==> config.mk <==
export PLATFORM = asap7
export DESIGN_NAME = spi_regif_slave_flat
export DESIGN_NICKNAME = d
export VERILOG_FILES = /design/src/rtl/spi_regif_slave_if.sv /design/src/rtl/spi_regif_slave.sv /design/src/flat_wrapper.sv
export SDC_FILE = /design/constraint.sdc
export NUM_CORES = 1
export LEC_CHECK = 0
export BUFFER_PORTS_ARGS = -buffer_cell BUFx2_ASAP7_75t_R
export CAP_MARGIN = 15
export CORE_ASPECT_RATIO = 1.5
export CORE_UTILIZATION = 63
export CORNER = TC
export CTS_CLUSTER_SIZE = 8
export DETAILED_ROUTE_END_ITERATION = 16
export HOLD_SLACK_MARGIN = 2.0
export PLACE_DENSITY = 0.88
export SLEW_MARGIN = 5
export SYNTH_ARGS = -nofsm -noshare
export SYNTH_HDL_FRONTEND = slang
export SYNTH_SLANG_ARGS = --single-unit
==> constraint.sdc <==
# times in ps, capacitances in fF
create_clock -name clk -period 675 [get_ports clk]
set_input_delay 67.5 -clock clk [delete_from_list [all_inputs] [get_ports clk]]
set_output_delay 67.5 -clock clk [all_outputs]
set_load 3 [all_outputs]
==> src/rtl/spi_regif_slave_if.sv <==
// Bus bundle between a SPI register-access slave and its surroundings:
// the SPI pin side plus the register-file access side.
interface spi_regif_slave_if #(
   parameter int ADDR_W = 7,
   parameter int DATA_W = 8
);
   logic              sclk;
   logic              mosi;
   logic              cs;
   logic              miso;
   logic              miso_oe;
   logic [ADDR_W-1:0] addr;
   logic [DATA_W-1:0] data_wr;
   logic              wr_en;
   logic              rd_en;
   logic [DATA_W-1:0] data_rd_i;
   logic              abort;

   modport slave (
      input  sclk, mosi, cs, data_rd_i,
      output miso, miso_oe, addr, data_wr, wr_en, rd_en, abort
   );

   modport master (
      output sclk, mosi, cs, data_rd_i,
      input  miso, miso_oe, addr, data_wr, wr_en, rd_en, abort
   );
endinterface

==> src/rtl/spi_regif_slave.sv <==
// SPI slave register-access port, oversampled on clk: command word (R/W + address)
// followed by one or more data words, with optional address auto-increment bursts.
module spi_regif_slave #(
   parameter int ADDR_W      = 7,
   parameter int DATA_W      = 8,
   parameter int CPOL        = 0,
   parameter int CPHA        = 1,
   parameter int SYNC_STAGES = 2,
   parameter int BURST_EN    = 1
) (
   input logic               clk,
   input logic               rst_n,
   spi_regif_slave_if.slave  bus
);
   localparam int CMD_W  = ADDR_W + 1;
   localparam int SH_W   = (CMD_W > DATA_W) ? CMD_W : DATA_W;
   localparam int CNT_W  = $clog2(SH_W + 1);
   localparam int SYNC_N = (SYNC_STAGES < 2) ? 2 : SYNC_STAGES;
   localparam logic             C_IDLE    = (CPOL != 0);
   localparam logic [CNT_W-1:0] CMD_LAST  = CNT_W'(CMD_W - 1);
   localparam logic [CNT_W-1:0] DATA_LAST = CNT_W'(DATA_W - 1);

   typedef enum logic [2:0] {
      S_IDLE, S_CMD, S_LOAD, S_WRITE, S_WR_INC, S_READ, S_RD_INC, S_DONE
   } state_t;

   state_t            r_state, w_state_next;
   logic [SYNC_N-1:0] r_sclk_sync, r_mosi_sync, r_cs_sync;
   logic              r_sclk_d, r_cs_d;
   logic [CNT_W-1:0]  r_cnt, w_cnt_next;
   logic [SH_W-1:0]   r_shift, w_shift_next, w_shift_in;
   logic [DATA_W-1:0] r_tx, w_tx_next;
   logic [ADDR_W-1:0] r_addr, w_addr_next;
   logic [DATA_W-1:0] r_data_wr, w_data_wr_next;
   logic              r_wr_en, w_wr_en_next;
   logic              r_rd_en, w_rd_en_next;
   logic              r_abort, w_abort_next;
   logic              r_miso, w_miso_next;
   logic              r_miso_oe, w_miso_oe_next;

   logic w_sclk_s, w_mosi_s, w_cs_s, w_cs_pre;
   logic w_lead, w_trail, w_sample, w_shift, w_cs_fall, w_cs_rise, w_rd_state;

   assign w_sclk_s  = r_sclk_sync[SYNC_N-1];
   assign w_mosi_s  = r_mosi_sync[SYNC_N-1];
   assign w_cs_s    = r_cs_sync[SYNC_N-1];
   assign w_cs_pre  = r_cs_sync[SYNC_N-2];
   assign w_lead    = (w_sclk_s != C_IDLE) && (r_sclk_d == C_IDLE) && !w_cs_s;
   assign w_trail   = (w_sclk_s == C_IDLE) && (r_sclk_d != C_IDLE) && !w_cs_s;
   assign w_sample  = (CPHA != 0) ? w_trail : w_lead;
   assign w_shift   = (CPHA != 0) ? w_lead : w_trail;
   assign w_cs_fall = r_cs_d && !w_cs_s;
   assign w_cs_rise = !r_cs_d && w_cs_s;
   assign w_shift_in = {r_shift[SH_W-2:0], w_mosi_s};

   always_ff @(posedge clk or negedge rst_n) begin
      if (!rst_n) r_state <= S_IDLE;
      else        r_state <= w_state_next;
   end

   always_comb begin
      w_state_next   = r_state;
      w_cnt_next     = r_cnt;
      w_shift_next   = r_shift;
      w_tx_next      = r_tx;
      w_addr_next    = r_addr;
      w_data_wr_next = r_data_wr;
      w_wr_en_next   = 1'b0;
      w_rd_en_next   = 1'b0;
      w_abort_next   = 1'b0;
      w_miso_next    = r_miso;
      case (r_state)
         S_IDLE: begin
            if (w_cs_fall) begin
               w_state_next = S_CMD;
               w_cnt_next   = '0;
            end
         end
         S_CMD: begin
            if (w_cs_rise) begin
               w_state_next = S_IDLE;
               w_abort_next = (r_cnt != '0);
               w_cnt_next   = '0;
            end else if (w_sample) begin
               w_shift_next = w_shift_in;
               if (r_cnt == CMD_LAST) begin
                  w_cnt_next   = '0;
                  w_state_next = S_LOAD;
               end else begin
                  w_cnt_next = r_cnt + 1'b1;
               end
            end
         end
         S_LOAD: begin
            if (w_cs_rise) begin
               w_state_next = S_IDLE;
            end else begin
               w_addr_next = r_shift[ADDR_W-1:0];
               if (r_shift[ADDR_W]) begin
                  w_rd_en_next = 1'b1;
                  w_state_next = S_READ;
               end else begin
                  w_state_next = S_WRITE;
               end
            end
         end
         S_WRITE: begin
            if (w_cs_rise) begin
               w_state_next = S_IDLE;
               w_abort_next = (r_cnt != '0);
               w_cnt_next   = '0;
            end else if (w_sample) begin
               w_shift_next = w_shift_in;
               if (r_cnt == DATA_LAST) begin
                  w_cnt_next     = '0;
                  w_data_wr_next = w_shift_in[DATA_W-1:0];
                  w_wr_en_next   = 1'b1;
                  w_state_next   = S_WR_INC;
               end else begin
                  w_cnt_next = r_cnt + 1'b1;
               end
            end
         end
         S_WR_INC: begin
            if (w_cs_rise) begin
               w_state_next = S_IDLE;
            end else if (BURST_EN != 0) begin
               w_addr_next  = r_addr + 1'b1;
               w_state_next = S_WRITE;
            end else begin
               w_state_next = S_DONE;
            end
         end
         S_READ: begin
            if (w_cs_rise) begin
               w_state_next = S_IDLE;
               w_abort_next = (r_cnt != '0);
               w_cnt_next   = '0;
            end else begin
               if (w_shift) begin
                  w_miso_next = r_tx[DATA_W-1];
                  w_tx_next   = {r_tx[DATA_W-2:0], 1'b0};
               end
               if (w_sample) begin
                  if (r_cnt == DATA_LAST) begin
                     w_cnt_next   = '0;
                     w_state_next = (BURST_EN != 0) ? S_RD_INC : S_DONE;
                  end else begin
                     w_cnt_next = r_cnt + 1'b1;
                  end
               end
            end
         end
         S_RD_INC: begin
            if (w_cs_rise) begin
               w_state_next = S_IDLE;
            end else begin
               w_addr_next  = r_addr + 1'b1;
               w_rd_en_next = 1'b1;
               w_state_next = S_READ;
            end
         end
         S_DONE: begin
            if (w_cs_rise) w_state_next = S_IDLE;
         end
         default: w_state_next = S_IDLE;
      endcase
      // Read data is valid while rd_en is high; capture it into the tx shifter then.
      if (r_rd_en) w_tx_next = bus.data_rd_i;
      // Looking one synchroniser stage ahead lets miso_oe fall together with synchronised cs.
      w_rd_state     = (w_state_next == S_READ) || (w_state_next == S_RD_INC);
      w_miso_oe_next = w_rd_state && !w_cs_pre;
      if (!w_miso_oe_next) w_miso_next = 1'b0;
   end

   always_ff @(posedge clk or negedge rst_n) begin
      if (!rst_n) begin
         r_sclk_sync <= {SYNC_N{C_IDLE}};
         r_mosi_sync <= '0;
         r_cs_sync   <= '1;
         r_sclk_d    <= C_IDLE;
         r_cs_d      <= 1'b1;
         r_cnt       <= '0;
         r_shift     <= '0;
         r_tx        <= '0;
         r_addr      <= '0;
         r_data_wr   <= '0;
         r_wr_en     <= 1'b0;
         r_rd_en     <= 1'b0;
         r_abort     <= 1'b0;
         r_miso      <= 1'b0;
         r_miso_oe   <= 1'b0;
      end else begin
         r_sclk_sync <= {r_sclk_sync[SYNC_N-2:0], bus.sclk};
         r_mosi_sync <= {r_mosi_sync[SYNC_N-2:0], bus.mosi};
         r_cs_sync   <= {r_cs_sync[SYNC_N-2:0], bus.cs};
         r_sclk_d    <= w_sclk_s;
         r_cs_d      <= w_cs_s;
         r_cnt       <= w_cnt_next;
         r_shift     <= w_shift_next;
         r_tx        <= w_tx_next;
         r_addr      <= w_addr_next;
         r_data_wr   <= w_data_wr_next;
         r_wr_en     <= w_wr_en_next;
         r_rd_en     <= w_rd_en_next;
         r_abort     <= w_abort_next;
         r_miso      <= w_miso_next;
         r_miso_oe   <= w_miso_oe_next;
      end
   end

   assign bus.miso    = r_miso;
   assign bus.miso_oe = r_miso_oe;
   assign bus.addr    = r_addr;
   assign bus.data_wr = r_data_wr;
   assign bus.wr_en   = r_wr_en;
   assign bus.rd_en   = r_rd_en;
   assign bus.abort   = r_abort;
endmodule

==> src/flat_wrapper.sv <==
// flat-port wrapper written by rule: the top's interface ports become plain ports
module spi_regif_slave_flat 
#(
   parameter int ADDR_W      = 7,
   parameter int DATA_W      = 8,
   parameter int CPOL        = 0,
   parameter int CPHA        = 1,
   parameter int SYNC_STAGES = 2,
   parameter int BURST_EN    = 1
)
  (clk, rst_n, bus_sclk, bus_mosi, bus_cs, bus_data_rd_i, bus_miso, bus_miso_oe, bus_addr, bus_data_wr, bus_wr_en, bus_rd_en, bus_abort);
  spi_regif_slave_if #(.ADDR_W(ADDR_W), .DATA_W(DATA_W)) bus_i ();
  input logic clk;
  input logic rst_n;
  input wire logic [$bits(bus_i.sclk)-1:0] bus_sclk;
  input wire logic [$bits(bus_i.mosi)-1:0] bus_mosi;
  input wire logic [$bits(bus_i.cs)-1:0] bus_cs;
  input wire logic [$bits(bus_i.data_rd_i)-1:0] bus_data_rd_i;
  output wire logic [$bits(bus_i.miso)-1:0] bus_miso;
  output wire logic [$bits(bus_i.miso_oe)-1:0] bus_miso_oe;
  output wire logic [$bits(bus_i.addr)-1:0] bus_addr;
  output wire logic [$bits(bus_i.data_wr)-1:0] bus_data_wr;
  output wire logic [$bits(bus_i.wr_en)-1:0] bus_wr_en;
  output wire logic [$bits(bus_i.rd_en)-1:0] bus_rd_en;
  output wire logic [$bits(bus_i.abort)-1:0] bus_abort;
  assign bus_i.sclk = bus_sclk;
  assign bus_i.mosi = bus_mosi;
  assign bus_i.cs = bus_cs;
  assign bus_i.data_rd_i = bus_data_rd_i;
  assign bus_miso = bus_i.miso;
  assign bus_miso_oe = bus_i.miso_oe;
  assign bus_addr = bus_i.addr;
  assign bus_data_wr = bus_i.data_wr;
  assign bus_wr_en = bus_i.wr_en;
  assign bus_rd_en = bus_i.rd_en;
  assign bus_abort = bus_i.abort;
  spi_regif_slave #(.ADDR_W(ADDR_W), .DATA_W(DATA_W), .CPOL(CPOL), .CPHA(CPHA), .SYNC_STAGES(SYNC_STAGES), .BURST_EN(BURST_EN)) u_core (.clk(clk), .rst_n(rst_n), .bus(bus_i));
endmodule
**Word level (Yosys, flattened, before mapping)**

Cells that the tools add are included.

- Add/subtract/negate cells: 2
- Divide/modulo/power cells: 0
- Reductions and logical operators: 26
- Multiplexer cells: 42
- Bitwise gates (word level): 3
- Shifts and indexed selects: 0
- Equality and inequality tests: 18
- $lt $le $gt $ge: 0
- Multipliers: 0

Operators with widths:

| kind | count |
|---|---|
| 2-to-1 mux 3 bit | 14 |
| 2-to-1 mux 8 bit | 4 |
| case mux 3 bit (8 select lines) | 1 |
| equality test 3 bit, second input constant | 6 |
| 2-to-1 mux 4 bit | 4 |
| AND reduction 3 bit | 5 |
| 2-to-1 mux 7 bit | 2 |
| case mux 7 bit (2 select lines) | 1 |
| 2-to-1 mux 1 bit | 13 |
| != test 2 bit, second input constant | 5 |
| case mux 4 bit (2 select lines) | 1 |
| nonzero test 2 bit | 4 |
| adder 7 x 1 -> 7 bit, second input constant | 1 |
| logical AND 1 bit | 7 |
| equality test 3 x 2 -> 1 bit, second input constant | 2 |
| adder 4 x 1 -> 4 bit, second input constant | 1 |
| equality test 4 x 3 -> 1 bit, second input constant | 1 |
| != test 2 x 1 -> 1 bit, second input constant | 2 |
| AND reduction 4 bit | 1 |
| nonzero test 4 bit | 1 |
| OR reduction 2 bit | 2 |
| equality test 3 x 1 -> 1 bit, second input constant | 1 |
| logical NOT 1 bit | 3 |
| logical NOT 3 bit | 1 |
| 6 further kinds | 8 |

- Output and inout bits: 20
- Logic and storage cells: 107
- Latch bits: 0
- Memories: 0
- ROM bits: 0
- Memory bits (writable): 0
- Register bits: 51
- Input bits: 13

**Longest topological paths before layout**

Gate-level depths: netlist of run 1.

- Depth after elaboration: 11
- Depth in mapped cells: 8
- Gate-level depth less buffers: 5

**Worst setup path after synthesis of run 1**

No wires, ideal clock.

- Kind: register -> register
- Start point: register u_core.r_cnt[0]
- End point: register u_core.r_miso (netlist: u_core.bus.miso)
- Cell stages (with the launch flop): 6
- Path slack: 400.4 ps
- Clock period less this slack: 274.6 ps
- Path buffers: 0
- Required time: 666.5 ps
- Data arrival time: 266.1 ps
- Setup time: 8.5 ps
- Cell sequence: DFFASRHQNx1 -> OR2x6 -> OR5x1 -> OA21x2 -> OA211x2 -> OA211x2

- Longest elaborated chain between the ends: 10
- Elaborated cells on any way between the ends: 20
- Those cells by class: eq/ne (6); mux (11); reduce/logical (3)

Ends and longest elaborated chain:

| what | RTL line | text |
|---|---|---|
| from (decl) | spi_regif_slave.sv:30 | `logic [CNT_W-1:0] r_cnt, w_cnt_next;` |
| from (signal assigned) | spi_regif_slave.sv:199 | `r_cnt <= w_cnt_next;` |
| equality test 4 x 3 -> 1 bit (*) | spi_regif_slave.sv:86, spi_regif_slave.sv:114, spi_regif_slave.sv:145 |  |
| 2-to-1 mux 3 bit, on equally long branches | spi_regif_slave.sv:145, spi_regif_slave.sv:86, spi_regif_slave.sv:114 |  |
| 2-to-1 mux 3 bit, on equally long branches | spi_regif_slave.sv:144, spi_regif_slave.sv:84, spi_regif_slave.sv:112 |  |
| 2-to-1 mux 3 bit, on equally long branches | spi_regif_slave.sv:135, spi_regif_slave.sv:80, spi_regif_slave.sv:108 |  |
| case mux 3 bit (8 select lines) (*) | spi_regif_slave.sv:72 | `case (r_state)` |
| named net u_core.w_state_next[0] | spi_regif_slave.sv:27 | `state_t r_state, w_state_next;` |
| equality test 3 bit | spi_regif_slave.sv:171 | `w_rd_state = (w_state_next == S_READ) \|\| (w_state_next == S_RD_INC);` |
| logical OR 1 bit (*) | spi_regif_slave.sv:171 |  |
| logical AND 1 bit (*) | spi_regif_slave.sv:172 | `w_miso_oe_next = w_rd_state && !w_cs_pre;` |
| != test 2 bit (no source line) | n/a |  |
| AND reduction 3 bit (no source line) | n/a |  |
| to (signal assigned) | spi_regif_slave.sv:207 | `r_miso <= w_miso_next;` |
| to (decl) | spi_regif_slave.sv:38 | `logic r_miso, w_miso_next;` |

Mark *: on every way through the listed nets, which the timed path passes. The rest lies on a longest branch.
A chain may end at the register's enable or synchronous reset.

**Worst setup path in the final report of run 1**

- Start point: register u_core.r_state[0]
- End point: register u_core.r_miso (netlist: u_core.bus.miso)

- Longest elaborated chain between the ends: 9
- Elaborated cells on any way between the ends: 29
- Those cells by class: eq/ne (12); mux (13); reduce/logical (4)

Ends and longest elaborated chain:

| what | RTL line | text |
|---|---|---|
| from (decl) | spi_regif_slave.sv:27 |  |
| from (signal assigned) | spi_regif_slave.sv:58 | `else r_state <= w_state_next;` |
| 2-to-1 mux 3 bit, on equally long branches | spi_regif_slave.sv:145, spi_regif_slave.sv:86, spi_regif_slave.sv:114 |  |
| 2-to-1 mux 3 bit, on equally long branches | spi_regif_slave.sv:144, spi_regif_slave.sv:84, spi_regif_slave.sv:112 |  |
| 2-to-1 mux 3 bit, on equally long branches | spi_regif_slave.sv:135, spi_regif_slave.sv:80, spi_regif_slave.sv:108 |  |
| case mux 3 bit (8 select lines) | spi_regif_slave.sv:72 |  |
| equality test 3 bit | spi_regif_slave.sv:171 |  |
| logical OR 1 bit | spi_regif_slave.sv:171 |  |
| logical AND 1 bit | spi_regif_slave.sv:172 |  |
| != test 2 bit (no source line) | n/a |  |
| AND reduction 3 bit (no source line) | n/a |  |

Parallel ways exist; a longest one is shown, timed or not.

==> impl_metrics.toml, run 1 <==
[run_status]
outcome = "completed"

[yosys]
ys_types = 34
synth_top_cell_by_area = "DFFASRHQNx1"
ys.flop_type = "DFFASRHQNx1"
ys_warn_count = 1
avgSynthCellArea_um2 = 0.1480
synth_xor_area_frac = 0.008600
syn-cell-area_um2 = 37.30
synth_fa_ha_area_frac = 0.003518
ys_async_sr_fraction = 1.000
synth_top_area_share = 0.5184
synth_simple_gate_area_share = 0.1728
synth_comb_area_leader = "compound AO/OA/AOI/OAI gates"
synth-seq-cells = 51
synthCells = 252
synthTopCellsByArea = "DFFASRHQNx1, NAND2x1, INVx1, OA21x2, OA211x2"
seq_area_frac_synth = 0.5184
synth_compound_area_frac = 0.2146

[die]
die_w_um = 8.282
chipHeight_um = 11.42
die_area_um2 = 94.61
core_area_um2 = 57.01
rows = 34
initial_core_util = 0.6542
pin_count = 33

[worst_setup_path]
cp-start-kind = "register"
cp_common_cell = "OA211x2"
crit_family = "simple AND/OR/NAND/NOR gates"
crit_slowest_cell = "DFFASRHQNx1"
end_kind = "register"
cp.buffers_inverters = 0
required_ps = 716
critical-path-max-stage-delay_ps = 108
critPathMaxFanout = 17
path_depth = 5
worstSetupPathType = "register to register"
cp-startpoint = "u_core.r_state[0]"
r2r_cells = 5
critical_path_arrival_ps = 380
crit-reg2reg-launch = "u_core.r_state[0]"
path_cells = "OR2x2, OR4x1, NAND2x1, OA211x2, OA211x2"

[grt]
overflow = 0
grt_pass1_wl_um = 1032
grt_max_degree = 52
grt_pass1_vias = 2346
globalRouteTotalUtil = 0.08239

[placement]
post-dp-hpwl_um = 442.7
io_buffers = 32
placed_cells = 391
post-place-ws_ps = 348.0
gp_congestion = 0.5430
placed_area_um2 = 42.76

[job]
drv_cap = 0

[detailed_routing]
firstDrtPassIters = 3
drt_iter0_drc = 58
route.detailed.drc = 0
vias_per_cell = 6.291
drtAntennaViolNets = 0
routed-wl-m4_um = 58
avgRoutedWirePerCell_um = 1.483
num_vias = 2529
wl_m3_um = 316
wirelength_um = 596
wl_m2_um = 200

[sta]
relSlewSlack = 0.3054
finalWorstSetupSlack_ps = 335.8
period_minus_slack_ps = 339.2
finalMaxSlewViolations = 0
max_freq_mhz = 2948
grt_setup_unrepaired = "false"
whs_ps = 18.60
finClkSkew_ps = 6.174
finalHoldViolCount = 0
post-route-period-util = 0.5025
worst_slew_pin_slew_ps = 222.3
setup_violations = 0
fin_tns_setup_ps = 0

[power]
cellLeakagePower_nw = 28.46
finalPower_mw = 0.2944
max-vdd-ir-drop_mv = 1.308
powerDensity_nw_per_um2 = 6721

[finish]
fin_cells = 402
syn_to_final_growth_pct = 17.43
antenna_cells = 0
multi_input_comb_area_um2 = 14.90
most-common-layout-cells = "DFFASRHQNx1, TIEHIx1, INVx1, BUFx2, NAND2x1"
final_cell_area_um2 = 43.80
fin_nets = 346
final_util = 0.7683
regArea_um2 = 19.33
nFillCells = 302
drive_gt1_frac = 0.2725

[cts]
cts.path.max_buffers = 2
numCtsBuffers = 5
clkTransAtPathRegs_ps = 44
cts.sinks = 51
clock_latency_ps = 58
htreeDepth = 2
root_buffer = "BUFx2"
cts_tree = "built"

[min_path]
whs_path_depth = 2
hp-class = "primary input to register"
min_from = "bus_mosi"
==> area by class of cell <==
cell class	count	share of cell area
inverters	45	0.04527
repair buffers	35	0.05826
clock inverters	1	0.001664
multi-input cells	144	0.3402
tie cells	51	0.05093
flip-flops and latches	51	0.4414
clock buffers	7	0.01698
well taps	68	0.04527
==> where the power goes <==
part	switching, mW	internal [mW]
combinational	0.0558	0.0558
clock	0.0275	0.0194
sequential	0.0296	0.106
==> sequential cells by signal, summed over array words and instances, names as in the netlist, 2 cells and up <==
register and count:
u_core.r_cnt 4, u_core.r_cs_sync 2, u_core.bus.data_wr 8, u_core.r_state 3
u_core.r_tx 8, u_core.r_shift 8, u_core.bus.addr 7, u_core.r_mosi_sync 2
u_core.r_sclk_sync 2
==> worst reg2reg max path: cells and delay by family (launching register included) <==
kind	cells	stage delay [ps]
compound gates	2	57
simple gates	3	158
flops	1	108
==> repair_timing <==
action | 4_1_cts | 5_1_grt
setup buffers | 0 | 0
hold buffers | 3 | 0
gates resized for setup | 0 | 0
endpoints found under the hold margin | 3 | 0
==> path summary, 6_finish.rpt <==
check,to,slack [ps]
worst min register to register,u_core.r_mosi_sync[1],45
max in group asynchronous,u_core.r_cs_d,532
worst min-delay path,u_core.r_mosi_sync[0],19
min in group asynchronous,u_core.r_tx[0],48
worst max-delay path,u_core.bus.miso,336
worst max register to register,u_core.bus.miso,336
==> logic make-up after synthesis <==
family	after synthesis
AOI/OAI and AO/OA	73
xor gates and xnor gates	2
DFF	51
adders and majority gates	1
and+or+nand+nor	68
buffers and inverters	56
other	1
==> per-layer routing <==
layer / part of all wire / GRT usage / vias up
M2: 0.34 / 0.1805 / 1408
M3: 0.53 / 0.1696 / 145
M1: - / - / 953
M7: 0 / 0 / -
M5: 0.034 / 0.02888 / 0
M6: 0 / 0 / 0
M4: 0.097 / 0.02523 / 23
==> synthesized netlist by cell type (2+ instances only) <==
cell,number
OR3x1,11
NOR3x1,2
NAND2x1,28
AO21x1,16
XNOR2x2,2
OA21x2,18
AND5x1,2
DFFASRHQNx1,51
OAI21x1,6
AND2x2,7
AOI21x1,7
BUFx3,3
AND3x1,3
BUFx2,5
AND4x1,2
OR4x1,3
OAI22x1,3
INVx1,44
AO221x1,2
AO32x1,4
BUFx6f,2
OA211x2,13
AO22x1,3
OR2x2,4
NOR2x1,2
Note: power is estimated with default switching activity, not from simulation.
==> run 2, diff against run 1 <==
--- a/config.mk
+++ b/config.mk
@@ -5,15 +5,16 @@
 export SDC_FILE = /design/constraint.sdc
 export NUM_CORES = 1
 export LEC_CHECK = 0
+export ABC_AREA = 1
 export BUFFER_PORTS_ARGS = -buffer_cell BUFx2_ASAP7_75t_R
 export CAP_MARGIN = 15
 export CORE_ASPECT_RATIO = 1.5
-export CORE_UTILIZATION = 63
+export CORE_UTILIZATION = 59
 export CORNER = TC
 export CTS_CLUSTER_SIZE = 8
 export DETAILED_ROUTE_END_ITERATION = 16
 export HOLD_SLACK_MARGIN = 2.0
-export PLACE_DENSITY = 0.88
+export PLACE_DENSITY = 0.84
 export SLEW_MARGIN = 5
 export SYNTH_ARGS = -nofsm -noshare
 export SYNTH_HDL_FRONTEND = slang
==> constraint.sdc (replaced) <==
# times in ps, capacitances in fF
create_clock -name clk -period 320 [get_ports clk]
set_input_delay 32 -clock clk [delete_from_list [all_inputs] [get_ports clk]]
set_output_delay 32 -clock clk [all_outputs]
set_load 3 [all_outputs]
==> run 2 against run 1 <==
Net effect: wire length is 6.9% higher; clock skew is 1.6 ps higher; sequential power is 26% higher; largest cell class unchanged; die area is 12% higher; global-route usage is 0.27 points lower; critical endpoint is now u_core.bus.addr[5]; clock-buffer cell count is 2 lower; final area is 10% higher; total power is 33% higher; worst hold slack worse by 12 ps; area after synthesis is 8.3% higher.
==> impl_metrics.toml, run 2 <==
[sta]
whs_ps = 6.852
worst_slew_pin_slew_ps = 100.1
post-route-period-util = 0.9104
fin_tns_setup_ps = 0
finalHoldViolCount = 0
finalMaxSlewViolations = 0
max_freq_mhz = 3433
grt_setup_unrepaired = "false"
relSlewSlack = 0.6872
finalWorstSetupSlack_ps = 28.68
finClkSkew_ps = 7.823
period_minus_slack_ps = 291.3
setup_violations = 0

[placement]
gp_congestion = 0.5381
post-dp-hpwl_um = 496.8
io_buffers = 32
post-place-ws_ps = 33.80

[grt]
grt_pass1_vias = 2504
globalRouteTotalUtil = 0.07972
grt_max_degree = 33
grt_pass1_wl_um = 1102
overflow = 0

[detailed_routing]
drt_iter0_drc = 34
firstDrtPassIters = 3
wirelength_um = 637
drtAntennaViolNets = 0
avgRoutedWirePerCell_um = 1.403
vias_per_cell = 5.683
num_vias = 2580
route.detailed.drc = 0

[power]
finalPower_mw = 0.3924
powerDensity_nw_per_um2 = 8130
max-vdd-ir-drop_mv = 2.538
p_sw_mw = 0.1670
p_seq_frac = 0.435
cellLeakagePower_nw = 34.44
power_frac_comb = 0.370
p_sw_frac = 0.4256
p_int_mw = 0.2253
clkPwrFrac = 0.195

[die]
rows = 37
die_w_um = 8.755
initial_core_util = 0.6038
pin_count = 33
die_area_um2 = 106.2
chipHeight_um = 12.13
core_area_um2 = 66.89

[cts]
numCtsBuffers = 5
htreeDepth = 2
cts_setup_buffers = 0
clock_latency_ps = 60
cts_tree = "built"
cts.sinks = 51
cts.path.max_buffers = 2
root_buffer = "BUFx2"
clkTransAtPathRegs_ps = 43

[finish]
antenna_cells = 0
regArea_um2 = 19.33
drive_gt1_frac = 0.3105
most-common-layout-cells = "BUFx2, DFFASRHQNx1, TIEHIx1, INVx1, NOR2x1"
syn_to_final_growth_pct = 19.49
nFillCells = 341
multi_input_comb_area_um2 = 17.12
final_common_cell = "BUFx2"
fin_nets = 393

[yosys]
ys_warn_count = 1
syn-cell-area_um2 = 40.39
synth-seq-cells = 51
ys.flop_type = "DFFASRHQNx1"
synth_most_common_cell = "DFFASRHQNx1"
synth_commonest_cells = "DFFASRHQNx1, INVx1, NOR2x1"
seq_area_frac_synth = 0.4787
synthTopCellsByArea = "DFFASRHQNx1, NOR2x1, AO21x1, NOR2x2, INVx1"
synth_top_cell_by_area = "DFFASRHQNx1"
ys_async_sr_fraction = 1.000
synthCells = 278
avgSynthCellArea_um2 = 0.1453
synth_top_area_share = 0.4787
ys_types = 35

[worst_setup_path]
critPathMaxFanout = 8
required_ps = 365
end_kind = "register"
critical_path_arrival_ps = 336
cp-startpoint = "u_core.r_state[1]"
worstSetupPathType = "register to register"
crit-reg2reg-launch = "u_core.r_state[1]"
cp-start-kind = "register"

[min_path]
min_from = "bus_data_rd_i[2]"
hp-class = "primary input to register"

[run_status]
outcome = "completed"

[job]
drv_cap = 0
-- run 2: cell count changes in the layout (fill, tap and decap cells not counted), sizes merged, moves of 9 or more --
cell	before	now
NAND2	28	19
OA211	13	1
NOR2	2	41
AND3	3	13
AO21	16	28
BUF	42	59
OA21	18	9
INV	46	60
-- run 2: logic make-up after synthesis --
group	Yosys count	share of synthesized area
XOR/XNOR	1	0.004332
AO/OA/AOI/OAI	67	0.1765
buffers and inverters	67	0.09639
AND/OR/NAND/NOR	91	0.2430
flip-flops	51	0.4787
other	1	0.001083
-- run 2: per-layer routing --
layer	up-vias	part of all wire	GRT usage	routed length, um
M1	1021	-	-	-
M7	-	0	0	0
M6	0	0	0	0
M4	26	0.082	0.02281	52
M3	124	0.55	0.1783	352
M2	1409	0.33	0.1586	210
M5	0	0.033	0.02916	21
-- run 2: worst max-delay path, cell delays in order, from the launching register on --
cell,delay [ps]
DFFASRHQNx1,107
AND2x4,38
OR3x1,53
INVx3,22
OA21x2,28
NOR2x1,15
NOR2x2,12
-- run 2: final timing paths --
check	slack, ps	cells after the start	endpoint
setup / recovery	29	6	u_core.bus.addr[5]
hold / removal	7	3	u_core.r_tx[2]
setup reg to reg	29	6	u_core.bus.addr[5]
hold reg to reg	45	1	u_core.r_mosi_sync[1]
max in group asynchronous	229	5	u_core.bus.data_wr[6]
min in group asynchronous	12	4	u_core.r_cs_sync[0]
-- run 2: repair_timing --
action                                 in CTS  in global routing
hold buffers                               14                  4
resized for setup                           0                  0
endpoints found under the hold margin      23                  4
-- run 2: area by class of cell --
| cell class | count | share of cell area |
|---|---|---|
| multi-input cells | 159 | 0.3547 |
| clock inverters | 2 | 0.003323 |
| inverters | 58 | 0.06012 |
| well taps | 74 | 0.04471 |
| tie cells | 51 | 0.04622 |
| clock buffers | 5 | 0.007553 |
| repair buffers | 54 | 0.08278 |
| flip-flops and latches | 51 | 0.4006 |
-- run 2: per-stage QoR --
stage	instance area, um^2	cells	util
3_5_place_dp	46.42	429	0.6940
6_report	48.26	454	0.7214
2_1_floorplan	42.57	328	-
3_3_place_gp	46.42	429	0.6940
4_1_cts	47.97	450	0.7171
5_1_grt	48.26	454	0.7214
-- run 2: power by group through the flow --
stage               sequential, mW  clock [mW]  combinational, mW
global route                 0.172      0.0836              0.152
finish                       0.171      0.0765              0.145
CTS                          0.171      0.0790              0.144
detailed placement           0.176           0              0.141
floorplan                    0.172           0              0.128
global placement             0.175           0              0.139
==> run 3, diff against run 2 <==
--- a/config.mk
+++ b/config.mk
@@ -15,7 +15,9 @@
 export DETAILED_ROUTE_END_ITERATION = 16
 export HOLD_SLACK_MARGIN = 2.0
 export PLACE_DENSITY = 0.84
+export REMOVE_ABC_BUFFERS = 1
 export SLEW_MARGIN = 5
 export SYNTH_ARGS = -nofsm -noshare
 export SYNTH_HDL_FRONTEND = slang
 export SYNTH_SLANG_ARGS = --single-unit
+export TNS_END_PERCENT = 50
==> run 3 against run 2 <==
Net effect: critical path type unchanged; critical endpoint unchanged; worst hold slack got worse by 0.62 ps; global-route usage barely moved; clock skew fell by 1.4 ps; total power rose by 5.5%.
==> impl_metrics.toml, run 3 (same netlist as run 2, synthesis figures left out) <==
[placement]
placed_cells = 429
gp_congestion = 0.5094
post-place-ws_ps = 37.00
post-dp-hpwl_um = 486.7
placed_area_um2 = 46.42
io_buffers = 32

[cts]
root_buffer = "BUFx2"
clock_latency_ps = 59
cts.sinks = 51
cts_setup_buffers = 0
numCtsBuffers = 5
cts.path.max_buffers = 2
post_cts_resized = 0
cts_tree = "built"
clkTransAtPathRegs_ps = 43
htreeDepth = 2

[detailed_routing]
routed-wl-m4_um = 43
wl_m3_um = 345
route.detailed.drc = 0
avgRoutedWirePerCell_um = 1.391
firstDrtPassIters = 3
topRoutingLayerUsed = "M5"
drtAntennaViolNets = 0
drt_iter0_drc = 33
vias_per_cell = 5.576
num_vias = 2537
wirelength_um = 633
wl_m2_um = 217

[sta]
max_freq_mhz = 3463
finalWorstSetupSlack_ps = 31.27
finClkSkew_ps = 6.387
post-route-period-util = 0.9023
whs_ps = 6.231
period_minus_slack_ps = 288.7
fin_tns_setup_ps = 0
finalHoldViolCount = 0
setup_violations = 0
relSlewSlack = 0.4484
finalMaxSlewViolations = 0
grt_setup_unrepaired = "false"
worst_slew_pin_slew_ps = 176.5

[power]
powerDensity_nw_per_um2 = 8522
p_seq_frac = 0.413
cellLeakagePower_nw = 34.96
max-vdd-ir-drop_mv = 2.428
clkPwrFrac = 0.237
p_sw_mw = 0.1664
p_int_mw = 0.2474
power_frac_comb = 0.351
finalPower_mw = 0.4138
p_sw_frac = 0.4021

[worst_setup_path]
r2r_cells = 6
setup.worst_path.end = "u_core.bus.addr[5]"
required_ps = 367
crit-reg2reg-launch = "u_core.r_state[1]"
critical_path_arrival_ps = 336
cp-startpoint = "u_core.r_state[1]"
critPathMaxFanout = 8
r2r_slack_ps = 31
end_kind = "register"
cp-start-kind = "register"
worstSetupPathType = "register to register"
r2r-end = "u_core.bus.addr[5]"

[finish]
final_util = 0.7258
drive_gt1_frac = 0.3123
fin_nets = 393
final_cell_area_um2 = 48.55
most-common-layout-cells = "BUFx2, DFFASRHQNx1, TIEHIx1, INVx1, NOR2x1"
fin_cells = 455
nFillCells = 366
syn_to_final_growth_pct = 20.22
final_common_cell = "BUFx2"
antenna_cells = 0

[grt]
grt_pass1_vias = 2521
grt_pass1_wl_um = 1105
overflow = 0
grt_max_degree = 37
globalRouteTotalUtil = 0.07937

[die]
chipHeight_um = 12.13
die_area_um2 = 106.2
rows = 37
pin_count = 33
core_area_um2 = 66.89
die_w_um = 8.755
initial_core_util = 0.6038

[min_path]
hp-class = "primary input to register"

[run_status]
outcome = "completed"

[job]
drv_cap = 0
==> run 3: changes by cell type in the layout (fill, tap and decap cells not counted), sizes merged <==
cell | before | now
BUF | 59 | 61
INV | 60 | 59
==> run 3: cell type report <==
cell class / count / area, um^2 / share of cell area
Timing Repair Buffer: 54 / 3.995 / 0.08228
Tap cell: 74 / 2.158 / 0.04444
Multi-Input combinational cell: 159 / 17.12 / 0.3526
Inverter: 58 / 2.901 / 0.05976
Tie cell: 51 / 2.231 / 0.04595
Sequential cell: 51 / 19.33 / 0.3982
Clock inverter: 1 / 0.07290 / 0.001502
Clock buffer: 7 / 0.7436 / 0.01532
==> run 3: worst max-delay path, cell delays in order (launching register included) <==
cell         delay (ps)
DFFASRHQNx1         106
AND2x4               38
OR3x1                53
INVx3                23
OA21x2               29
NOR2x1               16
NOR2x2               12
==> run 3: how the worst min path moves through the flow <==
stage                startpoint                     to  slack [ps]  depth (start not counted)
2_1_floorplan             rst_n          u_core.r_cs_d           5                          0
3_3_place_gp             bus_cs    u_core.r_cs_sync[0]          37                          1
3_5_place_dp           bus_sclk  u_core.r_sclk_sync[0]          37                          1
4_1_cts        bus_data_rd_i[5]         u_core.r_tx[5]           2                          3
5_1_grt        bus_data_rd_i[4]         u_core.r_tx[4]           2                          3
6_report       bus_data_rd_i[4]         u_core.r_tx[4]           6                          3
==> run 3: metal layers <==
layer,track usage,vias to the layer above
M1,-,1022
M2,0.1596,1383
M3,0.1713,106
M4,0.02281,26
M5,0.03546,0
M6,0,0
M7,0,-
==> run 3: what timing repair did <==
action / in CTS / in global routing
endpoints found under the setup margin: 0 / 0
hold buffers: 13 / 5
endpoints found under the hold margin: 25 / 5
==> run 3: power by group through the flow <==
stage	clock (mW)	sequential (mW)	combinational, mW
after floorplan	0	0.174	0.121
after global placement	0	0.175	0.139
after detailed placement	0	0.176	0.141
after CTS	0.100	0.171	0.144
after global routing	0.106	0.172	0.152
final	0.0979	0.171	0.145
